--- src/rtl/rifl_rst_pkg.sv ---
// -----------------------------------------------------------------------------
// rifl_rst_pkg
// Shared types and constants for the RIFL lane reset sequencer.
//   rifl_rst_state_t : sequencer state encoding
//   RIFL_RETRY_W     : width of the saturating timeout counter
//   rifl_max3        : elaboration-time helper used to size the cycle counter
// -----------------------------------------------------------------------------
package rifl_rst_pkg;

  typedef enum logic [2:0] {
    ST_RESET_GT  = 3'd0,
    ST_WAIT_LOCK = 3'd1,
    ST_SETTLE    = 3'd2,
    ST_RUN       = 3'd3,
    ST_FAIL      = 3'd4
  } rifl_rst_state_t;

  localparam int RIFL_RETRY_W = 8;

  function automatic int rifl_max3(input int a, input int b, input int c);
    int m;
    m = (a > b) ? a : b;
    return (m > c) ? m : c;
  endfunction

endpackage

--- src/rtl/rifl_rst_seq.sv ---
// -----------------------------------------------------------------------------
// rifl_rst_seq
// Power-up / recovery reset sequencer for one RIFL lane (init clock domain).
// Holds the GT in reset, waits (with timeout) for PLL lock and TX/RX
// reset-done, waits a settle interval, then releases the frame reset. Loss of
// lock/ready in RUN, or a software request, restarts the sequence.
//
// Ports:
//   clk          in   init clock
//   rst_n        in   asynchronous active-low reset
//   sw_rst       in   software reset request (level, synchronous to clk)
//   gt_pll_lock  in   GT PLL lock (already synchronized to clk)
//   gt_tx_ready  in   GT TX reset-done (already synchronized to clk)
//   gt_rx_ready  in   GT RX reset-done (already synchronized to clk)
//   gt_rst       out  active-high GT reset request
//   rst          out  active-high frame-domain reset request
//   link_ready   out  high only in RUN
//   fail         out  sticky failure flag
//   retry_cnt    out  number of lock timeouts, saturating at 255
//
// Optional feature: define RIFL_RST_SEQ_RETRY_LIMIT_EN to park the sequencer
// in FAIL once more than MAX_RETRY timeouts have occurred. Without it the
// sequencer retries forever and fail is tied low.
// -----------------------------------------------------------------------------
module rifl_rst_seq
  import rifl_rst_pkg::*;
#(
  parameter int HOLD_CYCLES   = 128,
  parameter int LOCK_TIMEOUT  = 65536,
  parameter int SETTLE_CYCLES = 64,
  parameter int MAX_RETRY     = 7
) (
  input  logic                    clk,
  input  logic                    rst_n,
  input  logic                    sw_rst,
  input  logic                    gt_pll_lock,
  input  logic                    gt_tx_ready,
  input  logic                    gt_rx_ready,
  output logic                    gt_rst,
  output logic                    rst,
  output logic                    link_ready,
  output logic                    fail,
  output logic [RIFL_RETRY_W-1:0] retry_cnt
);

  localparam int CNT_W = $clog2(rifl_max3(HOLD_CYCLES, LOCK_TIMEOUT, SETTLE_CYCLES)) + 1;

  localparam logic [CNT_W-1:0] HOLD_LAST    = CNT_W'(HOLD_CYCLES - 1);
  localparam logic [CNT_W-1:0] TIMEOUT_LAST = CNT_W'(LOCK_TIMEOUT - 1);
  localparam logic [CNT_W-1:0] SETTLE_LAST  = CNT_W'(SETTLE_CYCLES - 1);
  localparam logic [RIFL_RETRY_W-1:0] RETRY_LIMIT = RIFL_RETRY_W'(MAX_RETRY);

`ifdef RIFL_RST_SEQ_RETRY_LIMIT_EN
  localparam bit LIMIT_EN = 1'b1;
`else
  localparam bit LIMIT_EN = 1'b0;
`endif

  rifl_rst_state_t         state_q, state_d;
  logic [CNT_W-1:0]        cnt_q, cnt_d;
  logic [RIFL_RETRY_W-1:0] retry_q, retry_d, retry_inc;
  logic                    gt_rst_q, gt_rst_d;
  logic                    rst_q, rst_d;
  logic                    link_ready_q, link_ready_d;
  logic                    fail_q, fail_d;
  logic                    all_ok;

  assign all_ok = gt_pll_lock & gt_tx_ready & gt_rx_ready;

  // Saturating increment: retry_cnt sticks at 255 instead of wrapping.
  assign retry_inc = (retry_q == '1) ? retry_q : retry_q + 1'b1;

  // NOTE: every signal assigned in this block gets a default first, so no
  // path leaves a value unassigned and no latch is inferred.
  always_comb begin
    state_d = state_q;
    cnt_d   = cnt_q + 1'b1;
    retry_d = retry_q;

    if (sw_rst) begin
      // Software request outranks everything except rst_n; holding it high
      // keeps the counter pinned at zero, extending the GT reset hold.
      state_d = ST_RESET_GT;
      cnt_d   = '0;
      retry_d = '0;
    end else begin
      unique case (state_q)
        ST_RESET_GT: begin
          if (cnt_q == HOLD_LAST) begin
            state_d = ST_WAIT_LOCK;
            cnt_d   = '0;
          end
        end
        ST_WAIT_LOCK: begin
          // Timeout outranks a simultaneous all_ok.
          if (cnt_q == TIMEOUT_LAST) begin
            retry_d = retry_inc;
            state_d = (LIMIT_EN && (retry_q >= RETRY_LIMIT)) ? ST_FAIL : ST_RESET_GT;
            cnt_d   = '0;
          end else if (all_ok) begin
            state_d = ST_SETTLE;
            cnt_d   = '0;
          end
        end
        ST_SETTLE: begin
          // A drop restarts the lock wait with a fresh timeout window.
          if (!all_ok) begin
            state_d = ST_WAIT_LOCK;
            cnt_d   = '0;
          end else if (cnt_q == SETTLE_LAST) begin
            state_d = ST_RUN;
            cnt_d   = '0;
          end
        end
        ST_RUN: begin
          cnt_d = cnt_q;
          if (!all_ok) begin
            state_d = ST_RESET_GT;
            cnt_d   = '0;
          end
        end
        ST_FAIL: begin
          cnt_d = cnt_q;
        end
        default: begin
          state_d = ST_RESET_GT;
          cnt_d   = '0;
        end
      endcase
    end

    // Outputs are decoded from the next state so they register on the same
    // edge as the state itself.
    gt_rst_d     = (state_d == ST_RESET_GT);
    rst_d        = (state_d != ST_RUN);
    link_ready_d = (state_d == ST_RUN);
`ifdef RIFL_RST_SEQ_RETRY_LIMIT_EN
    fail_d       = (state_d == ST_FAIL);
`else
    fail_d       = 1'b0;
`endif
  end

  // NOTE: sequential state uses non-blocking assignments so every flop samples
  // the pre-edge values, independent of statement order.
  always_ff @(posedge clk or negedge rst_n) begin
    if (!rst_n) begin
      state_q      <= ST_RESET_GT;
      cnt_q        <= '0;
      retry_q      <= '0;
      gt_rst_q     <= 1'b1;
      rst_q        <= 1'b1;
      link_ready_q <= 1'b0;
      fail_q       <= 1'b0;
    end else begin
      state_q      <= state_d;
      cnt_q        <= cnt_d;
      retry_q      <= retry_d;
      gt_rst_q     <= gt_rst_d;
      rst_q        <= rst_d;
      link_ready_q <= link_ready_d;
      fail_q       <= fail_d;
    end
  end

  assign gt_rst     = gt_rst_q;
  assign rst        = rst_q;
  assign link_ready = link_ready_q;
  assign fail       = fail_q;
  assign retry_cnt  = retry_q;

endmodule

--- config.mk ---
export PLATFORM = asap7
export DESIGN_NAME = rifl_rst_seq
export DESIGN_NICKNAME = d
export VERILOG_FILES = /design/src/rtl/rifl_rst_pkg.sv /design/src/rtl/rifl_rst_seq.sv
export SDC_FILE = /design/constraint.sdc
export NUM_CORES = 1
export LEC_CHECK = 0
export BUFFER_PORTS_ARGS = -buffer_cell BUFx4_ASAP7_75t_R
export CAP_MARGIN = 5
export CORE_ASPECT_RATIO = 0.9
export CORE_MARGIN = 1
export CORE_UTILIZATION = 35
export CORNER = TC
export DETAILED_ROUTE_END_ITERATION = 12
export GPL_TIMING_DRIVEN = 0
export MAX_ROUTING_LAYER = M5
export SLEW_MARGIN = 10
export SYNTH_ARGS = -nofsm -noshare
export SYNTH_HDL_FRONTEND = slang
export SYNTH_SLANG_ARGS = --single-unit
--- constraint.sdc ---
# times in ps, capacitances in fF
create_clock -name clk -period 355 [get_ports clk]
set_input_delay 71 -clock clk [delete_from_list [all_inputs] [get_ports clk]]
set_output_delay 71 -clock clk [all_outputs]
set_load 2 [all_outputs]
## After elaboration in Yosys (flattened, before gate mapping)

Index checks and enable logic that the tools add are counted.

- Register bits: 31
- Bits in latches: 0
- Memory bits (writable): 0
- Bits in read-only memories: 0
- Bits of input ports: 6
- Output and inout bits: 12
- Word-level logic and storage cells: 49
- Memories: 0

- Add/sub/neg operators: 2
- Multipliers: 0
- Divide/modulo/power cells: 0
- Order comparisons: 0
- Equality and inequality tests: 13
- Shifts and indexed selects: 0
- Muxes and demuxes: 20
- Bitwise gates (word level): 2
- Reductions and logical operators: 6

Operators by type and width:

| kind | number |
|---|---|
| 17-bit 2-to-1 mux | 7 |
| 17-bit case mux with 5 select lines | 1 |
| 8-bit 2-to-1 mux | 4 |
| 3-bit 2-to-1 mux | 7 |
| 17-bit by 1-bit adder with 17-bit output (second input constant) | 1 |
| 17-bit by 16-bit == test with 1-bit output (second input constant) | 1 |
| 17-bit by 6-bit == test with 1-bit output (second input constant) | 1 |
| 17-bit by 7-bit == test with 1-bit output (second input constant) | 1 |
| 3-bit case mux with 5 select lines | 1 |
| 3-bit by 2-bit == test with 1-bit output (second input constant) | 3 |
| 8-bit by 1-bit adder with 8-bit output (second input constant) | 1 |
| 8-bit == test (second input constant) | 1 |
| 3-bit logical NOT | 2 |
| 2-bit inequality test (second input constant) | 2 |
| 2-bit nonzero test | 2 |
| 3-bit by 1-bit == test with 1-bit output (second input constant) | 1 |
| 3-bit == test (second input constant) | 1 |
| 3-bit by 2-bit inequality test with 1-bit output (second input constant) | 1 |
| 3-bit inequality test (second input constant) | 1 |
| 3-bit AND reduction | 1 |
| 1-bit AND | 2 |
| 2-bit AND reduction | 1 |

## Logic depth before layout (Yosys ltp)

Gate-level depths: netlist of run 1.

- Depth in word-level cells: 7
- Mapped depth: 8
- Depth with buffers taken out: 6

## Least setup slack after synthesis of run 1

Ideal clock, no wire load.

- Path kind: reg-to-reg
- Start: reg cnt_q[0]
- End: reg retry_q[3] (netlist: retry_cnt[3])
- Setup time: 20.0 ps
- Data arrival time: 321.0 ps
- Path slack: 14.0 ps
- Cell stages (with the launch flop): 9
- Clock period less this slack: 341.0 ps
- Path through: DFFASRHQNx1 -> OR2x2 -> BUFx6f -> OR4x1 -> OR5x1 -> BUFx3 -> OR4x1 -> NAND2x1 -> OA211x2

- Word-level cells in the longest chain between the ends: 3

Ends and longest elaborated chain:

| what | line | RTL |
|---|---|---|
| start: declaration | rifl_rst_seq.sv:60 | `logic [CNT_W-1:0] cnt_q, cnt_d;` |
| start signal: assignment | rifl_rst_seq.sv:157 | `cnt_q <= cnt_d;` |
| 17-bit by 16-bit == test with 1-bit output | rifl_rst_seq.sv:96 | `if (cnt_q == TIMEOUT_LAST) begin` |
| 2-bit nonzero test (no source line) | n/a |  |
| 3-bit AND reduction (no source line) | n/a |  |
| end signal: assignment | rifl_rst_seq.sv:158 | `retry_q <= retry_d;` |
| end: declaration | rifl_rst_seq.sv:61 | `logic [RIFL_RETRY_W-1:0] retry_q, retry_d, retry_inc;` |

No other way between the ends.
A chain may end at the register's enable or synchronous reset.

## Final worst setup path of run 1

- Start: reg cnt_q[4]
- End: reg retry_q[3] (netlist: retry_cnt[3])

The elaborated chain is that of the path after synthesis.

==> out/metrics.cfg, run 1 <==
[job]
cap_violations = 0

[synthesis]
avgSynthCellArea_um2 = 0.1420
syn-cell-area_um2 = 25.71
synth_compound_gate_area_share = 0.1288
synth_top_cell_by_area = DFFASRHQNx1
synth_cell_types = 26
seq_area_frac_synth = 0.4572
syn_inst = 181
synthSimpleGateAreaFrac = 0.2967
synth_comb_area_leader = simple AND/OR/NAND/NOR gates
synth_fa_ha_area_frac = 0
synth_seq_cells = 31
yosysTopAreaCellShare = 0.4572
synth.top_cells.by_area = DFFASRHQNx1, OR4x1, OAI21x1
yosys_warnings = 1
synth-xor-area-share = 0.05048

[layout]
diodes = 0
drive_gt1_frac = 0.3210
utilization = 0.4535
area_growth_pct = 23.82
layout.cells.non_filler = 301
final_cell_mix = DFFASRHQNx1, TIEHIx1, INVx1
final_nets = 248

[cts]
cts_made_buffers = 5
h-tree-depth = 2
insertion_delay_ps = 51
ctsRootBufferMaster = BUFx2
cts_tree = done
cts.path.max_buffers = 2
clk_pin_slew_ps = 31
ctsHoldBuffers = 0
cts.sinks = 31

[power_and_ir_drop]
irDropWorstVdd_uv = 1748
leakage_nw = 26.20
p_per_area_nw_per_um2 = 4389

[routing]
wl_um = 437
drt_iter0_drc = 58
route.m3.wl_um = 205
vias = 1777
wl_m4_um = 26
ant_nets = 0
viasPerCell = 5.904
drc = 0
wire_per_inst_um = 1.452
wl_m2_um = 196
drtPass1Iterations = 3

[sta]
period_share = 0.9767
slew_headroom = 0.7645
maxSlewViolCount = 0
finalClockSkew_ps = 5.530
max_freq_ghz = 2.884
setup_viol = 0
hold_viol = 0
tightest_slew_ps = 75.36
fin_crit_ps = 346.7
rsz0062_at_grt = true

[placement]
place_congestion = 0.5859
dpl.hpwl_um = 315.3
dp_cells = 285
io_buffers = 16

[critical_path]
critical_path_arrival_ps = 381
cpMaxStageDelayCell = DFFASRHQNx1
path_max_fanout = 9
max_stage_delay_ps = 72
cp_common_cell = OR4x1
crit_family = simple AND/OR/NAND/NOR gates
r2r_cells = 7
required_ps = 389
path_cells = OR4x1 -> OR4x1 -> OR5x1 -> BUFx6f -> OR4x1 -> NAND2x1 -> OA211x2
r2r_slack_ps = 8
worstSetupEndpointType = register
path_class = register to register
worst_setup_path_start_kind = register
r2r-end = retry_cnt[3]
rr_startpoint = cnt_q[4]
crit_buf_inv = 1

[floorplan]
coreArea_um2 = 70.19
die_w_um = 11.03
num_rows = 29
die_h_um = 10.13
initial_core_util = 0.3662
dieArea_um2 = 111.8
ios = 18

[global_route]
grt_pass1_vias = 1613
use_m2 = 0.1266
grtUsagem4 = 0.01763
gr-total-overflow = 0
grt_max_degree = 32
grt_pass1_wl_um = 746
use_m3 = 0.09338
grt-busiest-layer = M2
track_usage = 0.06682

[status]
status = completed

[hold_path]
hold_class = input port to asynchronous set/reset pin

-- sequential cells by signal, indices dropped and copies added, names as in the netlist --
| register | cells |
|---|---|
| gt_rst | 1 |
| rst | 1 |
| retry_cnt | 8 |
| state_q | 3 |
| link_ready | 1 |
| cnt_q | 17 |
-- where the power goes --
| group | internal (mW) | leakage (nW) | switching [mW] |
|---|---|---|---|
| Combinational | 0.00475 | 20.9 | 0.00881 |
| Clock | 0.0315 | 0.784 | 0.0346 |
| Sequential | 0.0594 | 4.52 | 0.000585 |
-- logic make-up after synthesis --
kind of cell           count (synthesis)
XOR/XNOR                               8
buffers and inverters                 30
AO/OA/AOI/OAI                         29
AND/OR/NAND/NOR                       81
other                                  2
flip-flops                            31
-- metal layers --
metal	up-vias	share of wire
M7	-	0
M6	0	0
M5	0	0.018
M4	13	0.059
M3	61	0.47
M2	991	0.45
M1	712	-
-- cell usage after synthesis --
master,count
OA31x2,1
OA211x2,5
OR4x1,14
XOR2x2,5
DFFASRHQNx1,31
XNOR2x1,1
NAND2x1,9
OR3x1,13
TIELOx1,1
OR5x1,4
AO22x1,2
OAI21x1,10
INVx1,22
BUFx2,6
NOR2x1,5
AND2x2,11
NAND3x1,2
TIEHIx1,1
OR2x2,6
AND4x1,5
OA21x2,8
BUFx6f,1
AND3x1,12
XNOR2x2,2
AO21x1,3
BUFx3,1
-- through the flow --
stage	setup TNS, ps	area, µm²	hold WS, ps	total power [mW]	setup WS (ps)
after floorplan	0	27.02	44.33	0.07016	13.95
after global placement	-1.175	30.34	67.80	0.07478	-1.175
after detailed placement	-2.303	30.34	68.67	0.07480	-2.303
after CTS	0	31.23	29.06	0.1402	0.01704
after global routing	-1.027	31.83	25.63	0.1451	-1.027
final	0	31.83	28.11	0.1397	8.266
-- what timing repair did --
| item | in CTS | in global routing |
|---|---|---|
| endpoints found under the setup margin | 3 | 12 |
| pin swaps | 0 | 3 |
| gates resized for setup | 0 | 2 |
| setup buffers | 2 | 6 |
-- worst max path at each step --
stage,startpoint,to,cells after the start
global placement,cnt_q[0],retry_cnt[3],8
CTS,cnt_q[4],retry_cnt[3],7
floorplan,cnt_q[0],retry_cnt[3],8
finish,cnt_q[4],retry_cnt[3],7
global route,cnt_q[4],retry_cnt[3],7
detailed placement,cnt_q[0],retry_cnt[3],8
-- final cells by class --
class                      instances  area, µm²
fill                             380      38.36
multi-input combinational        118      12.23
sequential                        31      11.75
timing repair buffer              24      2.333
tap                               58      1.691
tie                               32      1.400
inverter                          22     0.9623
buffer                             8     0.7436
clock buffer                       8     0.7144
Note: power is estimated with default switching activity, not from simulation.
==> run 2, diff against run 1 <==
Settings changed: CORE_ASPECT_RATIO 0.9 to not set.
==> out/metrics.cfg, run 2 (synthesized netlist as in run 1, its figures left out) <==
[status]
status = completed

[placement]
dp_slack_ps = -3.968
dp_cells = 289
dpl.hpwl_um = 325.8
io_buffers = 16
place_congestion = 0.5254
detailed_place.area_um2 = 30.46

[critical_path]
path_cells = OR4x1 -> OR4x1 -> OR5x1 -> BUFx3 -> OR4x1 -> NAND2x1 -> OA211x2
r2r_cells = 7
cp-startpoint = cnt_q[4]
r2r_slack_ps = 8
critical_path_arrival_ps = 381
required_ps = 389
r2r-end = retry_cnt[3]
worst_setup_path_start_kind = register
rr_startpoint = cnt_q[4]
cpMaxStageDelayCell = DFFASRHQNx1
crit_family = simple AND/OR/NAND/NOR gates
cp_common_cell = OR4x1
path_class = register to register
max_stage_delay_ps = 72
path_max_fanout = 9
crit_buf_inv = 1
worstSetupEndpointType = register

[layout]
final_nets = 250
drive_gt1_frac = 0.3238
top_register = cnt_q
utilization = 0.4492
largest_reg_flops = 17
final_cell_area_um2 = 32.08
final_cell_mix = DFFASRHQNx1, TIEHIx1, INVx1
layout.cells.non_filler = 306
area_growth_pct = 24.79
diodes = 0

[sta]
fin_crit_ps = 346.6
hold_viol = 0
finalClockSkew_ps = 4.466
period_share = 0.9764
tightest_slew_ps = 82.59
maxSlewViolCount = 0
setup_viol = 0
max_freq_ghz = 2.885
rsz0062_at_grt = false
slew_headroom = 0.7419
setup_ws_ps = 8.375

[global_route]
grt_max_degree = 32
track_usage = 0.07019
gr-total-overflow = 0
grt_pass1_vias = 1671
grt_pass1_wl_um = 772

[routing]
wl_m4_um = 29
drc = 0
viasPerCell = 5.931
wire_per_inst_um = 1.490
vias = 1815
route.m3.wl_um = 220
wl_m2_um = 199
drtPass1Iterations = 3
ant_nets = 0
drt_iter0_drc = 40
wl_um = 456

[cts]
ctsHoldBuffers = 0
cts_made_buffers = 5
h-tree-depth = 2
cts.path.max_buffers = 2
ctsRootBufferMaster = BUFx2
cts_tree = done
cts.sinks = 31
clk_pin_slew_ps = 29
ctsResizeCount = 0
insertion_delay_ps = 50

[power_and_ir_drop]
irDropWorstVdd_uv = 1048
p_total_uw = 143.2
p_per_area_nw_per_um2 = 4466
leakage_nw = 26.45

[floorplan]
coreArea_um2 = 71.41
initial_core_util = 0.3599
die_h_um = 10.57
die_w_um = 10.57
dieArea_um2 = 111.7
num_rows = 31
ios = 18

[hold_path]
hold_class = input port to asynchronous set/reset pin

[job]
cap_violations = 0

run 2: cell types whose count changed in the layout (fill, tap and decap cells not counted), sizes merged:
| cell | change |
|---|---|
| BUF | +1 |
run 2: worst max-delay path by stage:
| stage | endpoint | slack [ps] | cells after the start |
|---|---|---|---|
| 4_1_cts | retry_cnt[3] | 1 | 7 |
| 2_1_floorplan | retry_cnt[3] | 14 | 8 |
| 5_1_grt | cnt_q[11] | 0.7 | 7 |
| 3_5_place_dp | retry_cnt[3] | -4 | 8 |
| 3_3_place_gp | retry_cnt[3] | -3 | 8 |
| 6_report | retry_cnt[3] | 8 | 7 |
run 2: per-stage QoR:
stage	TNS [ps]	hold slack, ps
final	0	27.57
after global routing	0	25.84
after CTS	0	28.53
after detailed placement	-3.968	68.86
after global placement	-2.861	68.43
after floorplan	0	44.33
run 2: per-layer routing:
metal	global-route usage	vias to the layer above	part of all wire
M1	-	716	-
M2	0.1283	1013	0.44
M3	0.1029	75	0.48
M4	0.01899	11	0.064
M5	0.01330	0	0.015
M6	-	0	0
M7	-	-	0
run 2: report_power, final:
part | internal (mW) | switching [mW] | total, mW | leakage, nW
registers | 0.0594 | 0.000572 | 0.0599 | 4.52
logic | 0.00489 | 0.00902 | 0.0139 | 21.0
clock network | 0.0355 | 0.0339 | 0.0694 | 0.887
run 2: cell type report:
class / instances / area (µm²)
fill: 378 / 39.34
multi-input combinational: 118 / 12.23
sequential: 31 / 11.75
timing repair buffer: 26 / 2.508
tap: 62 / 1.808
tie: 32 / 1.400
inverter: 22 / 0.9623
clock buffer: 7 / 0.7436
buffer: 8 / 0.6707
run 2: worst register-to-register path, delay by kind of cell, from the launching register on:
kind,cells,stage delay [ps]
AO/OA/AOI/OAI,1,28
flip-flops,1,72
AND/OR/NAND/NOR,5,205
buffers and inverters,1,28
run 2: repair_timing:
action,in CTS,in global routing
cloned,0,0
endpoints found under the hold margin,0,0
pin swaps,0,2
setup endpoints to repair,1,11
setup buffers,2,8
==> run 3, diff against run 2 <==
Settings changed: RECOVER_POWER set to 25, SKIP_CTS_REPAIR_TIMING set to 1.
==> out/metrics.cfg, run 3 (synthesized netlist as in run 1, its figures left out) <==
[critical_path]
max_stage_delay_ps = 75
path_max_fanout = 9
r2r-end = retry_cnt[3]
required_ps = 390
path_class = register to register
r2r_slack_ps = 5
crit_end = retry_cnt[3]
rr_startpoint = cnt_q[0]
worst_setup_path_start_kind = register
worstSetupEndpointType = register
cp-startpoint = cnt_q[0]
r2r_cells = 8
cpMaxStageDelayCell = DFFASRHQNx1
critical_path_arrival_ps = 385
path_cells = OR2x2 -> BUFx6f -> OR4x1 -> OR5x1 -> BUFx6f -> OR4x1 -> NAND2x1 -> OA211x2

[routing]
wl_m2_um = 191
wl_um = 452
viasPerCell = 5.883
route.m3.wl_um = 220
drt_iter0_drc = 47
wl_m4_um = 32
ant_nets = 0
wire_per_inst_um = 1.468
highest_layer = M5
drtPass1Iterations = 2
vias = 1812
drc = 0

[layout]
drive_gt1_frac = 0.3293
nFillCells = 388
area_growth_pct = 25.58
final_cell_mix = DFFASRHQNx1, TIEHIx1, INVx1
final_nets = 252
final_cell_area_um2 = 32.28
largest_reg_flops = 17
diodes = 0
top_register = cnt_q

[sta]
setup_ws_ps = 4.615
finalClockSkew_ps = 4.825
period_share = 0.9870
slew_headroom = 0.5576
setup_viol = 0
rsz0062_at_grt = true
holdWs_ps = 38.53
hold_viol = 0
fin_crit_ps = 350.4
maxSlewViolCount = 0
max_freq_ghz = 2.854
tightest_slew_ps = 141.6

[global_route]
grt_pass1_vias = 1675
gr-total-overflow = 0
grt_pass1_wl_um = 767
track_usage = 0.06952
grt_max_degree = 32

[floorplan]
ios = 18
initial_core_util = 0.3599
die_h_um = 10.57
coreArea_um2 = 71.41
die_w_um = 10.57
num_rows = 31
dieArea_um2 = 111.7

[cts]
clk_pin_slew_ps = 29
cts_made_buffers = 5
h-tree-depth = 2
cts_tree = done
cts.path.max_buffers = 2
insertion_delay_ps = 50
ctsRootBufferMaster = BUFx2
cts.sinks = 31

[placement]
io_buffers = 16
dpl.hpwl_um = 325.8
place_congestion = 0.5254
dp_slack_ps = -3.968
detailed_place.area_um2 = 30.46

[power_and_ir_drop]
p_total_uw = 143.3
p_per_area_nw_per_um2 = 4440
irDropWorstVdd_uv = 1048
leakage_nw = 26.89

[job]
cap_violations = 0

[hold_path]
hold_class = input port to asynchronous set/reset pin

[status]
status = completed

[run 3: cell count changes in the layout (fill, tap and decap cells not counted), sizes merged]
cell,change
BUF,+2
[run 3: layout make-up]
| class | instances | area (µm²) | share of cell area |
|---|---|---|---|
| multi-input cells | 118 | 12.23 | 0.3790 |
| inverters | 22 | 0.9623 | 0.02981 |
| repair buffers | 28 | 2.654 | 0.08220 |
| plain buffers | 8 | 0.7290 | 0.02258 |
| tie cells | 32 | 1.400 | 0.04336 |
| flip-flops and latches | 31 | 11.75 | 0.3640 |
| clock buffers | 7 | 0.7436 | 0.02304 |
| well taps | 62 | 1.808 | 0.05601 |
[run 3: per-layer routing]
layer / global-route usage / vias to the layer above
M7: - / -
M6: - / 0
M5: 0.01330 / 0
M4: 0.01899 / 11
M3: 0.1023 / 86
M2: 0.1263 / 995
M1: - / 720
[run 3: how the worst min path moves through the flow]
stage | start | slack [ps] | to
2_1_floorplan | rst_n | 44 | gt_rst
3_3_place_gp | cnt_q[0] | 68 | cnt_q[0]
3_5_place_dp | cnt_q[0] | 69 | cnt_q[0]
4_1_cts | rst_n | 29 | retry_cnt[1]
5_1_grt | rst_n | 40 | link_ready
6_report | rst_n | 39 | link_ready
[run 3: power by group]
| part | internal, mW | leakage (nW) | total, mW | switching (mW) |
|---|---|---|---|---|
| combinational | 0.00488 | 21.5 | 0.0137 | 0.00875 |
| clock | 0.0355 | 0.887 | 0.0695 | 0.0341 |
| sequential | 0.0594 | 4.52 | 0.0602 | 0.000792 |
[run 3: stage by stage]
step	util	setup TNS [ps]	instances
2_1_floorplan	-	0	211
3_3_place_gp	0.4265	-2.861	289
3_5_place_dp	0.4265	-3.968	289
4_1_cts	0.4369	-8.707	296
5_1_grt	0.4520	-3.968	308
6_report	0.4520	0	308
[run 3: critical path, delay by kind of cell, from the launching register on]
| family | cells | cell delay, ps |
|---|---|---|
| AOI/OAI and AO/OA | 1 | 28 |
| buffers and inverters | 2 | 44 |
| DFF | 1 | 75 |
| and+or+nand+nor | 5 | 186 |
